### src/rtl/pixel_fetch_ctrl.sv
// Raster-order pixel SRAM read sequencer: one req/ack read per pixel, col/row indices, eol/eof strobes, done pulse.
// Optional macro FETCH_BACKPRESSURE_EN adds out_ready, which gates raising of rd_req.
module pixel_fetch_ctrl #(
  parameter int COL_BITS  = 10,
  parameter int ROW_BITS  = 10,
  parameter int ADDR_BITS = 20
) (
  input  logic                 clk,
  input  logic                 n_rst,
  input  logic                 start,
  input  logic                 abort,
  input  logic [COL_BITS-1:0]  img_width,
  input  logic [ROW_BITS-1:0]  img_height,
  input  logic [ADDR_BITS-1:0] base_addr,
`ifdef FETCH_BACKPRESSURE_EN
  input  logic                 out_ready,
`endif
  output logic                 rd_req,
  output logic [ADDR_BITS-1:0] rd_addr,
  input  logic                 rd_ack,
  output logic [COL_BITS-1:0]  col,
  output logic [ROW_BITS-1:0]  row,
  output logic                 eol,
  output logic                 eof,
  output logic                 busy,
  output logic                 done,
  output logic                 cfg_err
);

  typedef enum logic [1:0] {S_IDLE, S_FETCH, S_DONE} state_t;

  state_t               r_state;
  logic [COL_BITS-1:0]  r_width_m1;
  logic [ROW_BITS-1:0]  r_height_m1;
  logic [ADDR_BITS-1:0] r_addr;
  logic [COL_BITS-1:0]  r_col;
  logic [ROW_BITS-1:0]  r_row;
  logic                 r_rd_req;
  logic                 r_eol;
  logic                 r_eof;
  logic                 r_busy;
  logic                 r_done;
  logic                 r_cfg_err;

  logic w_dim_ok;
  logic w_accept;
  logic w_last_col;
  logic w_last_row;
  logic w_req_go;

  assign w_dim_ok   = (img_width != '0) && (img_height != '0);
  assign w_accept   = r_rd_req && rd_ack;
  assign w_last_col = (r_col == r_width_m1);
  assign w_last_row = (r_row == r_height_m1);

`ifdef FETCH_BACKPRESSURE_EN
  assign w_req_go = out_ready;
`else
  assign w_req_go = 1'b1;
`endif

  always_ff @(posedge clk or negedge n_rst) begin
    if (!n_rst) begin
      r_state     <= S_IDLE;
      r_width_m1  <= '0;
      r_height_m1 <= '0;
      r_addr      <= '0;
      r_col       <= '0;
      r_row       <= '0;
      r_rd_req    <= 1'b0;
      r_eol       <= 1'b0;
      r_eof       <= 1'b0;
      r_busy      <= 1'b0;
      r_done      <= 1'b0;
      r_cfg_err   <= 1'b0;
    end else begin
      r_eol     <= 1'b0;
      r_eof     <= 1'b0;
      r_done    <= 1'b0;
      r_cfg_err <= 1'b0;
      case (r_state)
        S_IDLE: begin
          if (start) begin
            if (!w_dim_ok) begin
              r_cfg_err <= 1'b1;
            end else begin
              r_width_m1  <= img_width - COL_BITS'(1);
              r_height_m1 <= img_height - ROW_BITS'(1);
              r_addr      <= base_addr;
              r_col       <= '0;
              r_row       <= '0;
              r_rd_req    <= w_req_go;
              r_busy      <= 1'b1;
              r_state     <= S_FETCH;
            end
          end
        end
        S_FETCH: begin
          // Abort beats a same-cycle ack: the pixel on the bus is not consumed.
          if (abort) begin
            r_rd_req <= 1'b0;
            r_busy   <= 1'b0;
            r_state  <= S_IDLE;
          end else if (w_accept) begin
            r_addr <= r_addr + ADDR_BITS'(1);
            if (w_last_col) begin
              r_col <= '0;
              r_row <= r_row + ROW_BITS'(1);
              r_eol <= 1'b1;
              if (w_last_row) begin
                r_eof    <= 1'b1;
                r_rd_req <= 1'b0;
                r_busy   <= 1'b0;
                r_state  <= S_DONE;
              end else begin
                r_rd_req <= w_req_go;
              end
            end else begin
              r_col    <= r_col + COL_BITS'(1);
              r_rd_req <= w_req_go;
            end
          end else if (!r_rd_req) begin
            r_rd_req <= w_req_go;
          end
        end
        S_DONE: begin
          r_done  <= 1'b1;
          r_state <= S_IDLE;
        end
        default: r_state <= S_IDLE;
      endcase
    end
  end

  assign rd_req  = r_rd_req;
  assign rd_addr = r_addr;
  assign col     = r_col;
  assign row     = r_row;
  assign eol     = r_eol;
  assign eof     = r_eof;
  assign busy    = r_busy;
  assign done    = r_done;
  assign cfg_err = r_cfg_err;

endmodule
### config.mk
export PLATFORM = ihp-sg13g2
export DESIGN_NAME = pixel_fetch_ctrl
export DESIGN_NICKNAME = d
export VERILOG_FILES = /design/src/rtl/pixel_fetch_ctrl.sv
export SDC_FILE = /design/constraint.sdc
export NUM_CORES = 1
export LEC_CHECK = 0
export BUFFER_PORTS_ARGS = -buffer_cell sg13g2_buf_2
export CAP_MARGIN = 5
export CORE_MARGIN = 20
export CORE_UTILIZATION = 57
export CTS_BUF_LIST = sg13g2_buf_4 sg13g2_buf_8
export CTS_CLUSTER_SIZE = 7
export DETAILED_ROUTE_END_ITERATION = 10
export GPL_TIMING_DRIVEN = 1
export MAX_ROUTING_LAYER = Metal4
export PLACE_DENSITY = 0.86
export SKIP_CTS_REPAIR_TIMING = 1
export SYNTH_ARGS = -nofsm -noshare
export SYNTH_HDL_FRONTEND = slang
export SYNTH_SLANG_ARGS = --single-unit
### constraint.sdc
create_clock -name clk -period 1.8 [get_ports clk]
set_clock_uncertainty 0.05 [all_clocks]
set_input_delay 0.18 -clock clk [delete_from_list [all_inputs] [get_ports clk]]
set_output_delay 0.18 -clock clk [all_outputs]
set_load 0.1 [all_outputs]
==> results.md, run 1 <==
* Status: finished with violations
* Failing checks: fanout limit
* Routed Metal3 length at 6407 um
* Setup_tns at 0 ns
* Syn-to-layout area delta at 18.08%
* Final nets at approximately 620
* Metal4 routed WL at 489 um
* Number of global-route vias before repair at 3615
* Worst reg2reg path endpoint: row[9]
* Synth warnings at 1
* Period minus WS final at around 1.7 ns
* Wire length on Metal2 at 7804 um
* Clock transition at path regs at 0.03 ns
* Buf+Inv Stages, Crit Path at 5
* Clock root cell: buf_4
* WP data required at a little under 2 ns
* WL final at 14700 um
* CTS Buffer Depth at 2
* CP endpoint kind: register
* Total leakage power at 264.8 nW
* GR Overflow Total at 0
* Setup Crit Path Kind: in -> reg
* Core area at between 0.01 and 0.015 mm^2
* Startpoint class of the critical path: primary input
* TAP cells at 0
* Cell Rows at 28
* Final Util at between 70 and 80%
* Final Max Slew Viols at 0
* First-pass GRT wire length at 23060 um
* Endpoints failing setup at 0
* CP Cell Sequence: dlygate4sd3_1, buf_2, or4_1, or4_1, nand3_1, buf_1, buf_1, buf_1, o21ai_1
* Crit-path max cell delay at 0.36 ns
* Tcrit/Tclk final at a little over nine tenths
* Crit-path leading delay family: buffers and inverters
* Die ar. at approximately 0.023 mm^2
* Post-route DRC violation count at 0
* Number of max-fanout violations in the final report at 1
* Max VDD drop at 7.617 mV
* Iteration-0 DRC Markers at 252
* Routed Antenna Nets at 0
* Die height at between 150 and 200 um
* Syn nets at 490
* Most used cell, CP: buf_1
* Io pins at 91
* Largest net degree at the start of global routing at 17
* Num CTS Buffers at 17
* Avg WL per Cell at between 20 and 30 um
* Hold endpoint: rd_addr[19]
* Initial DRT Pass Iterations at 4
* CTS sink count at slightly below 70
* Highest clock rate at a little under 600 MHz
* Power Density at 646.0 mW/mm^2
* Flop-to-flop setup slack at 0.15 ns
* Slew @ Worst Pin at 0.4201 ns
* Die Wd at ~150 um
* # diodes at 0
* HPWL Detailed at 11370 um
* Hold Startpoint: base_addr[19]
* Class of the worst hold path: in -> reg
* Layout cell share with drive strength beyond 1 at 19.42%
* WP data arrival at 1.87 ns
* Normalized max-slew margin at between 80% and 90%
* Syn avg cell area at 16.01 um^2
* Worst-Skew Late Latency at 0.34 ns
* Max-cap violation count at 0
* Hold-critical path depth at 3
* Post-Syn Instances at 445
* FF-to-FF Start: r_state[0]
* Post-Synthesis Cell Area at 0.007125 mm^2
* Routed vias at roughly 3700
* Initial Utilization at between 60 and 70%
* CTS tree: done
* Vias per inst at around 6.3
* RSZ-0062 raised after global routing: no
* Synth cell types at 34
* Antenna violations before repair at 0
* Seq cells post-synth at 68
* R2R cell count at 6
* Port bufs at 90
* Final GP Congestion at between 0.7 and 0.8
* Max FO, Critical Path at 8
* Critical Path Slowest Stage Cell: dlygate4sd3_1
* Register area share after synthesis at 46.76%
* Total GRT Usage at 12.03%
* Final Hold Vio Count at 0
* CTS H-tree depth at 4
* Highest Signal Layer: Metal4
how the worst max path moves through the flow:
| stage | from | to | cells after the start |
|---|---|---|---|
| CTS | r_state[0] | col[6] | 6 |
| floorplan | col[6] | row[6] | 9 |
| finish | img_height[0] | r_height_m1[3] | 9 |
| global placement | img_height[0] | r_height_m1[2] | 8 |
| global route | img_height[0] | col[6] | 9 |
| detailed placement | start | row[9] | 8 |
where the power goes:
group          total (mW)  switching, mW  internal, mW
Clock                1.12          0.432         0.690
Sequential           2.69          0.231          2.46
Combinational        1.62           1.22         0.400
metrics by stage:
step | total power [mW] | hold slack [ns] | worst slack (ns) | cell area [um^2] | instances
3_5_place_dp | 4.319 | 0.2358 | 0.1634 | 7875 | 553
6_report | 5.435 | 0.003022 | 0.09153 | 8413 | 587
5_1_grt | 5.636 | 0.0002522 | 0.02127 | 8413 | 587
4_1_cts | 5.445 | -0.03701 | 0.1916 | 8332 | 582
3_3_place_gp | 4.274 | 0.2302 | 0.2190 | 7875 | 553
2_1_floorplan | 3.946 | 0.2113 | 0.1353 | 7125 | 445
cells in the final DEF (no fill, tap or decap):
cell type | netlist | layout
nand4_1 | 13 | 13
mux2_1 | 2 | 2
or4_1 | 4 | 4
and3_1 | 3 | 3
buf_1 | 9 | 50
nand2_2 | 1 | 1
or2_1 | 8 | 8
buf_4 | 6 | 1
and2_2 | 1 | 1
buf_8 | 6 | 16
or3_1 | 2 | 2
nor4_2 | 2 | 2
o21ai_1 | 70 | 70
nor2b_1 | 7 | 7
nand2_1 | 43 | 43
dfrbpq_1 | 68 | 68
inv_2 | 1 | 1
dlygate4sd3_1 | 0 | 5
nor3_1 | 16 | 16
nand3_1 | 20 | 20
a221oi_1 | 1 | 1
inv_1 | 16 | 28
and2_1 | 10 | 10
a21oi_1 | 39 | 39
xnor2_1 | 21 | 21
and4_1 | 4 | 4
buf_2 | 11 | 91
xor2_1 | 14 | 14
nand2b_1 | 11 | 11
nor4_1 | 3 | 3
nor2_1 | 12 | 12
a21o_1 | 10 | 10
a22oi_1 | 9 | 9
nor3_2 | 1 | 1
per-layer routing:
layer   track usage, %  vias up
Metal2           22.39     1707
Metal4          0.2753        0
Metal5               -        -
Metal1               -     1872
Metal3           13.08       98
state kept, by name (all words and copies together), names as in the netlist:
register	count
r_width_m1	10
r_state	2
eol	1
r_height_m1	10
done	1
busy	1
cfg_err	1
rd_addr	20
eof	1
row	10
rd_req	1
col	10
Yosys cell counts, drive strengths merged:
library cell  number  area share (%)
or4                4            0.81
nand4             13             2.0
buf               33             6.2
a21o              10             1.8
and3               3            0.53
and4               4            0.81
or2                8             1.0
xnor2             21             4.3
a22oi              9             1.4
o21ai             70             8.9
inv               17             1.3
nand3             20             2.5
nand2             44             4.5
nor4               5             1.1
nand2b            11             1.4
nor2              12             1.2
a21oi             39             5.0
or3                2            0.36
and2              11             1.4
dfrbpq            68              47
nor3              17             2.3
xor2              14             2.9
a221oi             1            0.20
mux2               2            0.51
nor2b              7            0.89
tightest hold or removal path: stages:
cell and delay, ns:
buf_2 0.06, a21oi_1 0.07, o21ai_1 0.05
layout make-up:
| cell class | count | area (um^2) |
|---|---|---|
| Clock inverter | 12 | 65.32 |
| Clock buffer | 17 | 391.9 |
| Timing Repair Buffer | 146 | 1270 |
| Fill cell | 543 | 3373 |
| Multi-Input combinational cell | 327 | 3260 |
| Inverter | 17 | 94.35 |
| Sequential cell | 68 | 3331 |
cells by family (layout without fill, tap and decap cells):
logic type	Yosys count	count (layout)	share of synthesized area (%)
AND/OR/NAND/NOR	161	161	20.88
AO/OA/AOI/OAI	129	129	17.24
flip-flops	68	68	46.76
buffers and inverters	50	192	7.487
XOR/XNOR	35	35	7.130
multiplexers	2	2	0.5093
Note: power is estimated with default switching activity, not from simulation.
==> inputs of run 2 (changes only) <==
--- a/config.mk
+++ b/config.mk
@@ -5,16 +5,17 @@
 export SDC_FILE = /design/constraint.sdc
 export NUM_CORES = 1
 export LEC_CHECK = 0
+export ABC_AREA = 1
 export BUFFER_PORTS_ARGS = -buffer_cell sg13g2_buf_2
 export CAP_MARGIN = 5
 export CORE_MARGIN = 20
-export CORE_UTILIZATION = 57
+export CORE_UTILIZATION = 60
 export CTS_BUF_LIST = sg13g2_buf_4 sg13g2_buf_8
 export CTS_CLUSTER_SIZE = 7
 export DETAILED_ROUTE_END_ITERATION = 10
 export GPL_TIMING_DRIVEN = 1
 export MAX_ROUTING_LAYER = Metal4
-export PLACE_DENSITY = 0.86
+export PLACE_DENSITY = 0.9
 export SKIP_CTS_REPAIR_TIMING = 1
 export SYNTH_ARGS = -nofsm -noshare
 export SYNTH_HDL_FRONTEND = slang
==> constraint.sdc (replaced) <==
create_clock -name clk -period 2.2 [get_ports clk]
set_clock_uncertainty 0.05 [all_clocks]
set_input_delay 0.22 -clock clk [delete_from_list [all_inputs] [get_ports clk]]
set_output_delay 0.22 -clock clk [all_outputs]
set_load 0.1 [all_outputs]
==> results.md, run 2 <==
* Post-route DRC violation count at 0 (unchanged)
* Tcrit/Tclk final at ~87%
* Number of max-fanout violations in the final report at 1 (unchanged)
* Initial DRT Pass Iterations at 4 (unchanged)
* CTS sink count at 68 (unchanged)
* CTS tree: done (unchanged)
* Max VDD drop at 7.564 mV (was 7.617 mV)
* Fraction of synthesized area in multiplexers at 0% (was 0.5093%)
* Setup WS pre-CTS at 0.07686 ns (was 0.1634 ns)
* Final WS setup at 0.2828 ns (was 0.09153 ns)
* First-pass GRT wire length at 21920 um (was 23060 um)
* Syn avg cell area at 14.66 um^2 (was 16.01 um^2)
* Worst-Skew Late Latency at 0.33 ns (was 0.34 ns)
* WL final at 14000 um (was 14700 um)
* Seq cells post-synth at 68 (unchanged)
* Clock root cell: buf_4 (unchanged)
* Class of the worst hold path: in -> reg (unchanged)
* CTS Buffer Depth at 2 (unchanged)
* Synth warnings at 1 (unchanged)
* Routed Antenna Nets at 0 (unchanged)
* Compound-Gate Fraction of Synth Area at 15.63% (was 17.24%)
* Final GP Congestion at 0.6884 (was 0.7077)
* Setup_tns at 0 ns (unchanged)
* Failing checks: fanout limit (unchanged)
* Hold Slack at 0.02083 ns (was 0.003022 ns)
* Normalized max-slew margin at 85.76% (was 83.25%)
* Initial Utilization at 62.69% (was 60.45%)
* Hold-critical path depth at 3 (unchanged)
* R2R cell count at 12 (was 6)
* GR Overflow Total at 0 (unchanged)
* Avg WL per Cell at 23.26 um (was 25.04 um)
* Max-cap violation count at 0 (unchanged)
* Antenna violations before repair at 0 (unchanged)
* # diodes at 0 (unchanged)
* Final Util at 75.65% (was 71.38%)
* Power Density at 560.9 mW/mm^2 (was 646.0 mW/mm^2)
* Main combinational cell family by area after synthesis: simple AND/OR/NAND/NOR gates (unchanged)
* Iteration-0 DRC Markers at 278 (was 252)
* CP startpoint: rd_addr[0] (was img_height[0])
* Routed vias at 3554 (was 3677)
* Commonest non-fill, non-tap cell in the layout: buf_2 (unchanged)
* Hold endpoint: rd_addr[15] (was rd_addr[19])
* Setup Crit Path Kind: reg -> reg (was in -> reg)
* WP data arrival at 2.08 ns (was 1.87 ns)
* Total GRT Usage at 12.36% (was 12.03%)
* GR Util Metal3 at 14.23% (was 13.08%)
* CTS H-tree depth at 4 (unchanged)
* Final instance area at 0.008190 mm^2 (was 0.008413 mm^2)
* Slew @ Worst Pin at 0.3572 ns (was 0.4201 ns)
* Final-layout fill cell count at 479 (was 543)
* Register area share after synthesis at 49.08% (was 46.76%)
* Num CTS Buffers at 17 (unchanged)
* FF-to-FF Start: rd_addr[0] (was r_state[0])
* Die ar. at 0.02142 mm^2 (was 0.02304 mm^2)
* Core area at 0.01083 mm^2 (was 0.01179 mm^2)
* Period minus WS final at 1.917 ns
* Vias per inst at 5.904 (was 6.264)
* Commonest non-fill, non-tap cells in the layout: buf_2, inv_1, dfrbpq_1, nand2_1, o21ai_1 (was buf_2, o21ai_1, dfrbpq_1, buf_1, nand2_1)
* Endpoints failing setup at 0 (unchanged)
* Cell Rows at 27 (was 28)
* Port bufs at 90 (unchanged)
* Synth top area cells: dfrbpq_1, o21ai_1, nand2_1 (was dfrbpq_1, o21ai_1, a21oi_1)
* Xor/xnor cell area share of the yosys netlist at 3.850% (was 7.130%)
* Die height at 146.4 um (was 151.8 um)
* CP endpoint kind: register (unchanged)
* Synth cell types at 32 (was 34)
* Post-Synthesis Cell Area at 0.006788 mm^2 (was 0.007125 mm^2)
* Count leader, synth: dfrbpq_1 (was o21ai_1)
* Highest clock rate at 521.6 MHz
* Startpoint class of the critical path: register (was primary input)
* Total leakage power at 217.8 nW (was 264.8 nW)
* Max FO, Critical Path at 5 (was 8)
* Grt peak-use layer: Metal2 (unchanged)
* Die Wd at 146.4 um (was 151.8 um)
* TAP cells at 0 (unchanged)
* Hold Startpoint: base_addr[15] (was base_addr[19])
* Worst reg2reg path endpoint: rd_addr[17] (was row[9])
* Post-DP Area at 0.007668 mm^2 (was 0.007875 mm^2)
* Final nets at 637 (was 622)
* Final Max Slew Viols at 0 (unchanged)
* Number of global-route vias before repair at 3595 (was 3615)
* HPWL Detailed at 11120 um (was 11370 um)
* Syn-to-layout area delta at 20.66% (was 18.08%)
* WP data required at 2.36 ns (was 1.97 ns)
* Synth area leader: dfrbpq_1 (unchanged)
* Share of the synthesized area in the top cell type at 49.08% (was 46.76%)
* GR Util Metal2 at 22.11% (was 22.39%)
* Largest net degree at the start of global routing at 17 (unchanged)
* Clock transition at path regs at 0.03 ns (about the same)
* Layout cell share with drive strength beyond 1 at 21.26% (was 19.42%)
* Metal4 Use GR at 0.1509% (was 0.2753%)
* RSZ-0062 raised after global routing: no (unchanged)
* Syn nets at 508 (was 490)
* Max FFs per register at 20 (unchanged)
* Flop-to-flop setup slack at 0.28 ns (was 0.15 ns)
* Post-Syn Instances at 463 (was 445)
* Io pins at 91 (unchanged)
* Status: finished with violations (unchanged)
* Commonest cells post-synth: dfrbpq_1, inv_1, nand2_1, o21ai_1, nor2_1 (was o21ai_1, dfrbpq_1, nand2_1, a21oi_1, xnor2_1)
* Final Hold Vio Count at 0 (unchanged)
* Top FF cell, synth: dfrbpq_1 (unchanged)
* Simple-gate share of the synthesized area at 23.52% (was 20.88%)
[run 2: cells by family after synthesis]
group | count (synthesis)
XOR/XNOR | 18
buffers and inverters | 82
AND/OR/NAND/NOR | 185
flip-flops | 68
AO/OA/AOI/OAI | 110
[run 2: cell type report]
type                    instances  area (um^2)  area share [%]
inverters                      67        372.0           4.541
repair buffers                125         1110           13.56
flip-flops and latches         68         3331           40.67
multi-input cells             313         2919           35.64
clock inverters                12        65.32          0.7975
clock buffers                  17        391.9           4.785
[run 2: critical path, stage by stage (launching register included)]
cell	delay [ns]
dfrbpq_1	0.23
nand3_1	0.22
nor3_2	0.13
nand4_1	0.24
nor2_1	0.15
nand3_1	0.17
nor3_2	0.12
nand3_1	0.14
nor3_2	0.11
nor2_1	0.06
nor2_2	0.06
nor2_1	0.05
nor2_2	0.05
[run 2: through the flow]
step                power (mW)  cells
floorplan                3.332    463
global placement         3.647    569
detailed placement       3.688    569
CTS                      4.610    598
global route             4.775    602
finish                   4.594    602
[run 2: metal layers]
metal,wire length [um],up-vias
Metal1,-,1846
Metal2,7134,1592
Metal3,6268,116
Metal4,601,0
Metal5,0,-
[run 2: how the worst max path moves through the flow]
stage,endpoint,slack (ns)
after floorplan,rd_addr[17],0.13
after global placement,rd_addr[13],0.19
after detailed placement,rd_addr[12],0.08
after CTS,rd_addr[17],0.32
after global routing,rd_addr[16],0.12
final,rd_addr[17],0.28
[run 2: report_power, final]
part / internal [mW] / switching [mW]
sequential: 2.04 / 0.160
combinational: 0.351 / 1.13
clock: 0.563 / 0.346
total: 2.95 / 1.64
